$ cat src/rtl/jesd204b_tpl_framer.sv
// jesd204b_tpl_framer
// JESD204B transport-layer framer. Packs one frame (SAMPLES samples per
// converter) per beat into LANES lane words, with control-bit insertion,
// tail padding, dummy-converter zero fill, ramp / checkerboard test patterns
// and multiframe position tracking. Two-stage valid/ready pipeline:
// S1 packs the accepted beat, S2 is the output register.
//
// Ports
//   clk           frame clock, rising edge
//   rst_n         asynchronous active-low reset
//   tx_datain     samples, conv c / sample s at [(c*S+s)*N +: N]
//   tx_ctrlin     control bits, same indexing with width CS
//   tx_mode       00 normal, 01 ramp, 10 checkerboard, 11 normal
//   in_valid      input beat valid
//   in_ready      framer can accept a beat
//   mf_clear      synchronous clear of the multiframe frame counter
//   tx_dataout    lane l at [l*LANE_W +: LANE_W]
//   out_valid     tx_dataout holds a frame
//   out_ready     downstream accepts the frame
//   out_somf      current output frame is first of a multiframe
//   out_frame_cnt frame index within the multiframe
//
// CONTROL must be at least 1 (a zero-width control port is not legal).

module jesd204b_tpl_framer #(
   parameter int LANES         = 4,
   parameter int CONVERTERS    = 8,
   parameter int RESOLUTION    = 11,
   parameter int CONTROL       = 2,
   parameter int SAMPLE_SIZE   = 16,
   parameter int SAMPLES       = 1,
   parameter int FRAMES_PER_MF = 32,
   localparam int CONV_PAD = ((CONVERTERS + LANES - 1) / LANES) * LANES,
   localparam int CPL      = CONV_PAD / LANES,
   localparam int LANE_W   = SAMPLES * SAMPLE_SIZE * CPL,
   localparam int FRAME_W  = LANES * LANE_W
) (
   input  logic                                     clk,
   input  logic                                     rst_n,
   input  logic [SAMPLES*CONVERTERS*RESOLUTION-1:0] tx_datain,
   input  logic [SAMPLES*CONVERTERS*CONTROL-1:0]    tx_ctrlin,
   input  logic [1:0]                               tx_mode,
   input  logic                                     in_valid,
   output logic                                     in_ready,
   input  logic                                     mf_clear,
   output logic [FRAME_W-1:0]                       tx_dataout,
   output logic                                     out_valid,
   input  logic                                     out_ready,
   output logic                                     out_somf,
   output logic [4:0]                               out_frame_cnt
);

   localparam int PAD_BITS = SAMPLE_SIZE - RESOLUTION - CONTROL;

   logic                  s1_v_q, s1_v_d;
   logic                  s2_v_q, s2_v_d;
   logic [FRAME_W-1:0]    s1_data_q, s1_data_d;
   logic [FRAME_W-1:0]    s2_data_q, s2_data_d;
   logic [RESOLUTION-1:0] ramp_q, ramp_d;
   logic                  parity_q, parity_d;
   logic [4:0]            frame_cnt_q, frame_cnt_d;

   logic                  accept;
   logic                  s2_adv;
   logic [FRAME_W-1:0]    frame_pack;
   logic [RESOLUTION-1:0] smp_data;
   logic [CONTROL-1:0]    smp_ctrl;
   logic [SAMPLE_SIZE-1:0] smp_word;

   assign s2_adv   = ~s2_v_q | out_ready;
   assign in_ready = rst_n & (~s1_v_q | ~s2_v_q | out_ready);
   assign accept   = in_valid & in_ready;

   // Frame packing from the live inputs; the result is captured into S1 on accept,
   // so the mode and pattern state are effectively sampled with the beat.
   always_comb begin
      frame_pack = '0;
      smp_data   = '0;
      smp_ctrl   = '0;
      smp_word   = '0;
      for (int c = 0; c < CONV_PAD; c++) begin
         for (int s = 0; s < SAMPLES; s++) begin
            smp_word = '0;
            if (c < CONVERTERS) begin
               if (tx_mode == 2'b01) begin
                  smp_data = ramp_q;
                  smp_ctrl = '0;
               end else begin
                  smp_data = tx_datain[(c*SAMPLES+s)*RESOLUTION +: RESOLUTION];
                  smp_ctrl = tx_ctrlin[(c*SAMPLES+s)*CONTROL +: CONTROL];
               end
               smp_word = SAMPLE_SIZE'({smp_data, smp_ctrl}) << PAD_BITS;
            end
            // Lowest converter / sample 0 sits at the lane MSB.
            frame_pack[(c/CPL)*LANE_W + LANE_W - (((c%CPL)*SAMPLES + s) + 1)*SAMPLE_SIZE
                       +: SAMPLE_SIZE] = smp_word;
         end
      end
      if (tx_mode == 2'b10) begin
         for (int b = 0; b < FRAME_W; b++) begin
            frame_pack[b] = parity_q ? ((b % 2) == 1) : ((b % 2) == 0);
         end
      end
   end

   always_comb begin
      s1_v_d      = s1_v_q;
      s1_data_d   = s1_data_q;
      s2_v_d      = s2_v_q;
      s2_data_d   = s2_data_q;
      ramp_d      = ramp_q;
      parity_d    = parity_q;
      frame_cnt_d = frame_cnt_q;

      if (s2_adv) begin
         s2_v_d = s1_v_q;
         if (s1_v_q) begin
            s2_data_d = s1_data_q;
         end
      end

      if (accept) begin
         s1_v_d    = 1'b1;
         s1_data_d = frame_pack;
         ramp_d    = (tx_mode == 2'b01) ? ramp_q + 1'b1 : '0;
         parity_d  = (tx_mode == 2'b10) ? ~parity_q : 1'b0;
      end else if (s2_adv) begin
         s1_v_d = 1'b0;
      end

      // Clear wins over a same-cycle increment; pipeline contents are untouched.
      if (mf_clear) begin
         frame_cnt_d = '0;
      end else if (s2_v_q & out_ready) begin
         frame_cnt_d = (frame_cnt_q == 5'(FRAMES_PER_MF - 1)) ? 5'd0 : frame_cnt_q + 5'd1;
      end
   end

   always_ff @(posedge clk or negedge rst_n) begin
      if (!rst_n) begin
         s1_v_q      <= 1'b0;
         s2_v_q      <= 1'b0;
         s1_data_q   <= '0;
         s2_data_q   <= '0;
         ramp_q      <= '0;
         parity_q    <= 1'b0;
         frame_cnt_q <= '0;
      end else begin
         s1_v_q      <= s1_v_d;
         s2_v_q      <= s2_v_d;
         s1_data_q   <= s1_data_d;
         s2_data_q   <= s2_data_d;
         ramp_q      <= ramp_d;
         parity_q    <= parity_d;
         frame_cnt_q <= frame_cnt_d;
      end
   end

   assign tx_dataout    = s2_data_q;
   assign out_valid     = s2_v_q;
   assign out_frame_cnt = frame_cnt_q;
   assign out_somf      = (frame_cnt_q == 5'd0);

endmodule

$ cat config.mk
export PLATFORM = ihp-sg13g2
export DESIGN_NAME = jesd204b_tpl_framer
export DESIGN_NICKNAME = d
export VERILOG_FILES = /design/src/rtl/jesd204b_tpl_framer.sv
export SDC_FILE = /design/constraint.sdc
export NUM_CORES = 1
export LEC_CHECK = 0
export ABC_CLOCK_PERIOD_IN_PS = 1480
export BUFFER_PORTS_ARGS = -buffer_cell sg13g2_buf_2
export CORE_AREA = 18 18 268 271
export CTS_CLUSTER_SIZE = 4
export DETAILED_ROUTE_END_ITERATION = 10
export DIE_AREA = 0 0 286 289
export GPL_ROUTABILITY_DRIVEN = 0
export HOLD_SLACK_MARGIN = 0.15
export PLACE_DENSITY = 0.54
export SYNTH_ARGS = -nofsm -noshare
export SYNTH_HDL_FRONTEND = slang
export SYNTH_SLANG_ARGS = --single-unit
$ cat constraint.sdc
create_clock -name clk -period 1.48 [get_ports clk]
set_input_delay 0.37 -clock clk [delete_from_list [all_inputs] [get_ports clk]]
set_output_delay 0.37 -clock clk [all_outputs]
set_load 0.05 [all_outputs]
==> flow_metrics.tcl, run 1 <==
set metrics [dict create \
    grt_pass1_vias 8183 \
    timing.final.crit_share_pct 94.4 \
    postSynthCellCount 844 \
    drv_slew 0 \
    ys_warn_count 1 \
    initial_utilization_pct 29.8 \
    worst-setup-path-type "register to output port" \
    crit_family "buffers and inverters" \
    final_common_cell "buf_2" \
    clock.fmax_ghz 0.716 \
    crit_chain "nand3b_1 -> buf_2 -> and2_1 -> buf_4" \
    cp.required_ps 1110 \
    dr_wl_metal4_um 494 \
    relSlewSlack_pct 90.5 \
    place_inst 1176 \
    regArea_um2 11300 \
    area_growth_pct 35.0 \
    cp-start-kind "register" \
    avgRoutedWirePerCell_um 36.8 \
    hold_viol 0 \
    whs_ps 187 \
    critPathCaptureType "output port" \
    io_pins 247 \
    fill_cells 3742 \
    fin_nets 1380 \
    utilization_pct 40.2 \
    mostFrequentLayoutCells "284 x buf_2, 229 x dfrbpq_1, 132 x o21ai_1" \
    critPathMaxFanout 6 \
    core_um2 62300 \
    wl_metal2_mm 26.0 \
    dieArea_um2 82700 \
    drive_gt1_share_pct 36.4 \
    cts.sinks 230 \
    wl_mm 46.8 \
    ir_drop_uv 17000 \
    die_y_um 289 \
    grt_max_degree 17 \
    drt-initial-drc-count 371 \
    synth-simple-area-share_pct 6.97 \
    grt_overflow 0 \
    period_needed_ps 1400 \
    synth_comb_area_leader "compound AO/OA/AOI/OAI gates" \
    setup_violations 0 \
    synth_area_um2 18500 \
    cp_num_buf_inv 2 \
    syn_area_per_cell_um2 22.0 \
    grt_first_pass_wirelength_mm 67.1 \
    numCtsBuffers 75 \
    post_drt_via_cell_ratio 5.96 \
    antenna_cells 0 \
    synth_mux_area_share_pct 10.5 \
    cap_violations 0 \
    place_area_um2 21100 \
    cp_slowest_stage_delay_ps 210 \
    clk_pin_slew_ps 20 \
    reg2reg_slack_ps 140 \
    place.port_buffers 246 \
    drc 0 \
    outcome "finished, violations left" \
    vias 7594 \
    first_pass_iters 5 \
    syn-num-nets 955 \
    place_hpwl_mm 36.2 \
    fin_worst_skew_ps 12.2 \
    tap_cells 0 \
    synth_seq_cells 230 \
    yosysUniqueCellTypes 28 \
    postRouteAntennaNets 0 \
    violations "max-fanout violations" \
    root_buffer "buf_8" \
    min_path_type "input port to register" \
    drv_fanout 1 \
    slowest_stage "dfrbpq_2" \
    leakage_nw 2550 \
    clk-insertion-delay-late_ps 390 \
    arrival_ps 1030 \
    synth-compound-area-share_pct 13.8 \
    ys_seq_area_share_pct 60.8 \
    wl_metal3_mm 20.3 \
    fin_cells 1274 \
    worst_pin_slew_ps 238 \
    power_density_nw_per_um2 1020 \
    ys.flop_type "dfrbpq_1" \
    cts_tree "done" \
    groute.usage.overall_pct 7.33 \
    multi_input_area_um2 5880 \
    die_x_um 286 \
    finalInstanceArea_um2 25000 \
    antenna_found_initial 0 \
    synth_xor_area_share_pct 0.392 \
    num_rows 66 \
    cts_buffer_depth 3 \
    htree_levels 4 \
]
[cell usage after synthesis, types with 7 or more instances]
cell type	count	area share, %
a21oi_1	49	2.4
a21oi_2	60	4.7
buf_1	22	0.86
buf_16	9	2.2
buf_2	35	1.7
buf_4	16	1.3
buf_8	10	1.3
dfrbpq_1	230	61
inv_1	7	0.21
mux2_1	107	10
nand2_1	113	4.4
nand3_1	9	0.44
nand3b_1	8	0.55
nor2_1	8	0.31
o21ai_1	132	6.5
[area by class of cell]
cell class | instances | area share [%]
clock buffer | 81 | 14.6
clock inverter | 1 | 0.0290
inverter | 7 | 0.152
multi-input combinational | 515 | 23.5
sequential | 230 | 45.0
timing repair buffer | 440 | 16.7
[logic make-up after synthesis]
logic type	after synthesis
muxes	107
xor gates and xnor gates	5
and+or+nand+nor	158
AOI/OAI and AO/OA	245
DFF	230
buffers and inverters	99
[power by group]
group          internal, mW  switching (mW)
Sequential             10.3           0.504
Clock                  7.87            2.74
Combinational          1.43            2.74
[tightest hold or removal path, delay by kind of cell]
kind / cells / cell delay, ps
AO/OA/AOI/OAI: 2 / 100
buffers and inverters: 1 / 60
[through the flow]
stage          setup TNS [ps]  total power [mW]  setup slack (ps)
6_report                    0              25.5              82.8
5_1_grt                -0.377              26.3            -0.377
4_1_cts                     0              25.7              35.8
3_5_place_dp             -730              15.0             -96.6
3_3_place_gp                0              15.0              32.4
2_1_floorplan               0              13.5               249
[layer usage]
metal | share of wire (%) | vias to the layer above | track usage (%)
Metal5 | 0.11 | - | 0
Metal4 | 1.1 | 4 | 0.0358
Metal3 | 43 | 89 | 11.6
Metal2 | 55 | 3543 | 18.3
Metal1 | - | 3958 | -
[timing repair]
action	4_1_cts	5_1_grt
gates resized for setup	2	3
endpoints found under the hold margin	18	0
setup buffers	1	1
gates cloned	0	0
pin swaps	1	1
hold buffers	14	0
setup endpoints to repair	1	2
[path summary, 6_finish.rpt]
check                                   start              end  depth (start not counted)
worst max-delay path                out_valid         in_ready                          4
worst min-delay path             tx_datain[0]    s1_data_q[21]                          3
worst max register to register      out_valid    s1_data_q[46]                          9
worst min register to register  s1_data_q[77]    s1_data_q[77]                          2
max in group asynchronous               rst_n  tx_dataout[116]                          6
min in group asynchronous               rst_n   tx_dataout[86]                          2
[state kept, by name, indices dropped and copies added (netlist names)]
signal,flops
tx_dataout,106
s1_data_q,105
ramp_q,11
out_frame_cnt,5
out_valid,1
parity_q,1
s1_v_q,1
(Power assumes the default switching activity.)
==> run 2, diff against run 1 <==
- ABC_CLOCK_PERIOD_IN_PS: 1480 -> 1700
- REMOVE_ABC_BUFFERS: not set -> 1
- TNS_END_PERCENT: not set -> 50
- clock period: 1.48 -> 1.7 ns (I/O delays scaled with it)
==> run 2 against run 1 <==
  * The run still ends with max-fanout violations unresolved
  * Routed wire length fell by 15%
  * Utilization decreased by 0.86 points
  * Sequential power shrank 13%
  * Final area down 2.1%
  * Flip-flop and latch count stayed put
  * Clock power fell by 13%
  * Largest power group unchanged
==> flow_metrics.tcl, run 2 (synthesis results as in run 1) <==
set metrics [dict create \
    drive_gt1_share_pct 35.7 \
    wl_metal2_mm 19.9 \
    core_um2 62300 \
    groute.usage.overall_pct 6.23 \
    power.share.clock_pct 41.7 \
    fill_cells 3750 \
    period_needed_ps 1550 \
    power.internal_mw 17.0 \
    hold_viol 0 \
    numCtsBuffers 75 \
    ff2ff_path_depth 7 \
    r2r-start "out_valid" \
    fin_worst_skew_ps 6.47 \
    grt_pass1_vias 7949 \
    mostFrequentLayoutCells "277 x buf_2, 230 x dfrbpq_1, 132 x o21ai_1" \
    dp_worst_setup_slack_ps 118 \
    cts_resized 0 \
    switching_share_pct 23.1 \
    cp_slowest_stage_delay_ps 230 \
    postCtsSetupBuffers 0 \
    fin_nets 1345 \
    wl_mm 39.7 \
    violations "max-fanout violations" \
    drc 0 \
    power_density_nw_per_um2 901 \
    finalInstanceArea_um2 24500 \
    drt-initial-drc-count 220 \
    cts.sinks 230 \
    postRouteAntennaNets 0 \
    hp-start "mf_clear" \
    timing.final.crit_share_pct 91.0 \
    power_mw 22.1 \
    relSlewSlack_pct 89.2 \
    min_path_type "input port to register" \
    post_drt_via_cell_ratio 5.87 \
    drv_slew 0 \
    htree_levels 4 \
    worst-setup-path-type "register to output port" \
    crit_chain "nand3b_1 -> and2_1 -> buf_2" \
    die_x_um 286 \
    grt_max_degree 17 \
    cts_buffer_depth 3 \
    cts_tree "done" \
    switching_power_mw 5.09 \
    cts_hold_repair.buffers 0 \
    place.port_buffers 246 \
    grt_setup_unrepaired "false" \
    setup_tns_ps 0 \
    area_growth_pct 32.1 \
    arrival_ps 1120 \
    outcome "finished, violations left" \
    grt_overflow 0 \
    cp_num_buf_inv 1 \
    antenna_found_initial 0 \
    ir_drop_uv 9740 \
    initial_utilization_pct 29.8 \
    place_area_um2 20800 \
    clock.fmax_ghz 0.646 \
    wl_metal3_mm 19.7 \
    critPathCaptureType "output port" \
    crit_family "simple AND/OR/NAND/NOR gates" \
    num_rows 66 \
    holdPathEnd "out_frame_cnt[2]" \
    grt_first_pass_wirelength_mm 59.0 \
    first_pass_iters 4 \
    tap_cells 0 \
    place_hpwl_mm 30.5 \
    die_y_um 289 \
    cp-start-kind "register" \
    regArea_um2 11300 \
    clk-insertion-delay-late_ps 390 \
    antenna_cells 0 \
    avgRoutedWirePerCell_um 32.1 \
    reg2reg_slack_ps 430 \
    maxUsedRoutingLayer "Metal4" \
    setup_ws_ps 153 \
    slowest_stage "dfrbpq_1" \
    cp.required_ps 1270 \
    root_buffer "buf_8" \
    largest_reg_flops 106 \
    final_common_cell "buf_2" \
    worst_pin_slew_ps 270 \
    vias 7268 \
    critPathMaxFanout 6 \
    setup_violations 0 \
    leakage_nw 2580 \
    dr_wl_metal4_um 119 \
    p_comb_share_pct 15.9 \
    holdPathStages 2 \
    dieArea_um2 82700 \
    clk_pin_slew_ps 20 \
    drv_fanout 1 \
    r2r_end "s1_data_q[27]" \
    utilization_pct 39.3 \
    seqPwrFrac_pct 42.5 \
    cap_violations 0 \
    io_pins 247 \
    multi_input_area_um2 5870 \
]
## run 2: cell count changes in the layout (fill, tap and decap cells not counted), sizes merged
cell         delta
buf            -21
dlygate4sd3    -14
## run 2: how the worst max path moves through the flow
stage,start,end,depth (start not counted)
floorplan,out_ready,ramp_q[7],4
detailed placement,out_ready,s1_data_q[14],8
global placement,out_ready,s1_data_q[75],8
global route,out_valid,in_ready,3
CTS,out_valid,in_ready,3
finish,out_valid,in_ready,3
## run 2: worst register-to-register path, delay by kind of cell (launching register included)
kind | cells | stage delay [ps]
buf+inv | 3 | 410
compound gates | 1 | 40
simple gates | 3 | 460
flops | 1 | 230
## run 2: per-layer routing
layer / up-vias / GRT usage (%)
Metal1: 3878 / -
Metal2: 3357 / 14.0
Metal3: 33 / 11.2
Metal4: 0 / 0
Metal5: - / 0
## run 2: area by class of cell
cell class	instances	share of cell area, %
Inverter	7	0.156
Sequential cell	230	46.0
Clock inverter	1	0.0296
Timing Repair Buffer	405	14.9
Multi-Input combinational cell	515	24.0
Clock buffer	81	14.9
## run 2: per-stage QoR
| step | std cells | hold WS [ps] |
|---|---|---|
| 3_3_place_gp | 1157 | 271 |
| 3_5_place_dp | 1157 | 275 |
| 4_1_cts | 1239 | 161 |
| 5_1_grt | 1239 | 163 |
| 6_report | 1239 | 201 |
| 2_1_floorplan | 752 | 262 |
## run 2: power by group through the flow
stage / Sequential [mW] / Clock, mW / Combinational (mW)
after floorplan: 10.7 / 0 / 1.06
after global placement: 9.43 / 0 / 3.52
after detailed placement: 9.43 / 0 / 3.55
after CTS: 9.39 / 9.30 / 3.55
after global routing: 9.49 / 9.59 / 3.71
final: 9.37 / 9.19 / 3.50
==> run 3, diff against run 2 <==
- CORE_AREA: 18 18 268 271 -> 18 18 292 295
- DIE_AREA: 0 0 286 289 -> 0 0 310 313
- PLACE_DENSITY: 0.54 -> 0.48
==> run 3 against run 2 <==
  * The flow still finishes with violations (max-fanout violations)
  * Hold slack better by 28 ps
  * Sequential share of layout area down 0.30 points
  * Largest cell class unchanged
  * Routed wire length up 6.6%
  * Worst setup slack worse by 28 ps
==> flow_metrics.tcl, run 3 (synthesis results as in run 1) <==
set metrics [dict create \
    crit_chain "nand3b_1 -> buf_1 -> and2_1 -> buf_2" \
    post_drt_via_cell_ratio 5.83 \
    avgRoutedWirePerCell_um 33.9 \
    fin_worst_skew_ps 7.30 \
    grt_pass1_vias 8013 \
    outcome "finished, violations left" \
    area_growth_pct 33.0 \
    critPathCaptureType "output port" \
    setup_violations 0 \
    first_pass_iters 4 \
    wl_mm 42.4 \
    clk-insertion-delay-late_ps 400 \
    final_common_cell "buf_2" \
    hold_viol 0 \
    ir_drop_uv 19300 \
    cp.required_ps 1270 \
    finalInstanceArea_um2 24600 \
    critPathMaxFanout 6 \
    antenna_cells 0 \
    cts_tree "done" \
    worst-setup-path-type "register to output port" \
    power.share.clock_pct 41.7 \
    cts_buffer_depth 3 \
    tap_cells 0 \
    switching_power_mw 5.14 \
    antenna_found_initial 0 \
    seqPwrFrac_pct 42.3 \
    dieArea_um2 97000 \
    use_metal3_pct 9.56 \
    metal4_usage_pct 0 \
    numCtsBuffers 75 \
    clock.fmax_ghz 0.635 \
    root_buffer "buf_8" \
    drv_slew 0 \
    leakage_nw 3390 \
    cts.sinks 230 \
    groute.usage.overall_pct 5.72 \
    htree_levels 4 \
    relSlewSlack_pct 90.1 \
    grt_first_pass_wirelength_mm 62.6 \
    power.internal_mw 17.0 \
    clk_pin_slew_ps 20 \
    cp_slowest_stage_delay_ps 220 \
    io_pins 247 \
    p_comb_share_pct 15.9 \
    cp-start-kind "register" \
    globalRoutemetal2Util_pct 13.7 \
    vias 7283 \
    num_rows 73 \
    grt_max_degree 17 \
    busiest_layer "Metal2" \
    power_density_nw_per_um2 898 \
    drc 0 \
    largest_reg_flops 106 \
    cp_num_buf_inv 2 \
    setup_ws_ps 126 \
    min_path_type "input port to register" \
    violations "max-fanout violations" \
    core_um2 75500 \
    place_hpwl_mm 32.3 \
    crit_family "buffers and inverters" \
    fin_nets 1355 \
    cap_violations 0 \
    drv_fanout 1 \
    initial_utilization_pct 24.5 \
    slowest_stage "dfrbpq_2" \
    period_needed_ps 1570 \
    arrival_ps 1150 \
    worst_pin_slew_ps 248 \
    grt_overflow 0 \
    die_y_um 313 \
    drt-initial-drc-count 353 \
    postRouteAntennaNets 0 \
    fill_cells 4815 \
    mostFrequentLayoutCells "282 x buf_2, 229 x dfrbpq_1, 132 x o21ai_1" \
    drive_gt1_share_pct 36.3 \
    place_area_um2 21000 \
    switching_share_pct 23.2 \
    grt_setup_unrepaired "false" \
    place.port_buffers 246 \
    die_x_um 310 \
    timing.final.crit_share_pct 92.6 \
    dp_worst_setup_slack_ps 87.8 \
]
[run 3: cell count changes in the layout (fill, tap and decap cells not counted), sizes merged]
cell	before	now
buf	486	495
dlygate4sd3	0	1
[run 3: power groups by stage]
stage               clock [mW]  combinational, mW  sequential, mW
floorplan                    0               1.06            10.7
global placement             0               3.56            9.44
detailed placement           0               3.58            9.43
CTS                       9.35               3.58            9.40
global route              9.63               3.76            9.49
finish                    9.24               3.53            9.37
[run 3: final cells by class]
cell class                      count  area (um2)  area share, %
Clock inverter                      1        7.26         0.0294
Clock buffer                       81        3650           14.8
Sequential cell                   230       11300           45.7
Inverter                            7        38.1          0.155
Timing Repair Buffer              415        3810           15.5
Multi-Input combinational cell    515        5870           23.8
[run 3: worst min-delay path, stage by stage]
cell     delay (ps)
buf_2            60
a21oi_2          50
o21ai_1          50
[run 3: what timing repair did]
item / 4_1_cts / 5_1_grt
setup buffers: 0 / 1
endpoints found under the hold margin: 0 / 4
hold buffers: 0 / 1
endpoints found under the setup margin: 0 / 1
resized for setup: 0 / 1
[run 3: routing by layer]
layer	wire length (um)	share of wire, %
Metal4	348	0.82
Metal2	22400	53
Metal5	0	0
Metal3	19600	46
[run 3: through the flow]
step	hold WS [ps]	total power, mW	utilization (%)	instances	TNS [ps]
floorplan	262	11.8	-	752	-631220
global placement	270	13.0	27.7	1163	0
detailed placement	276	13.0	27.8	1165	0
CTS	153	22.3	32.6	1247	0
global route	182	22.9	32.6	1249	0
finish	229	22.1	32.6	1249	0
[run 3: path summary, 6_finish.rpt]
kind / from / end / slack, ps / cells past startpoint
min reg2reg: s1_data_q[102] / s1_data_q[102] / 280 / 2
min: tx_ctrlin[2] / s1_data_q[3] / 230 / 3
max: out_valid / in_ready / 130 / 4
max reg2reg: out_valid / s1_data_q[101] / 400 / 9
min in group asynchronous: rst_n / out_valid / 530 / 2
max in group asynchronous: rst_n / s1_data_q[51] / 590 / 6
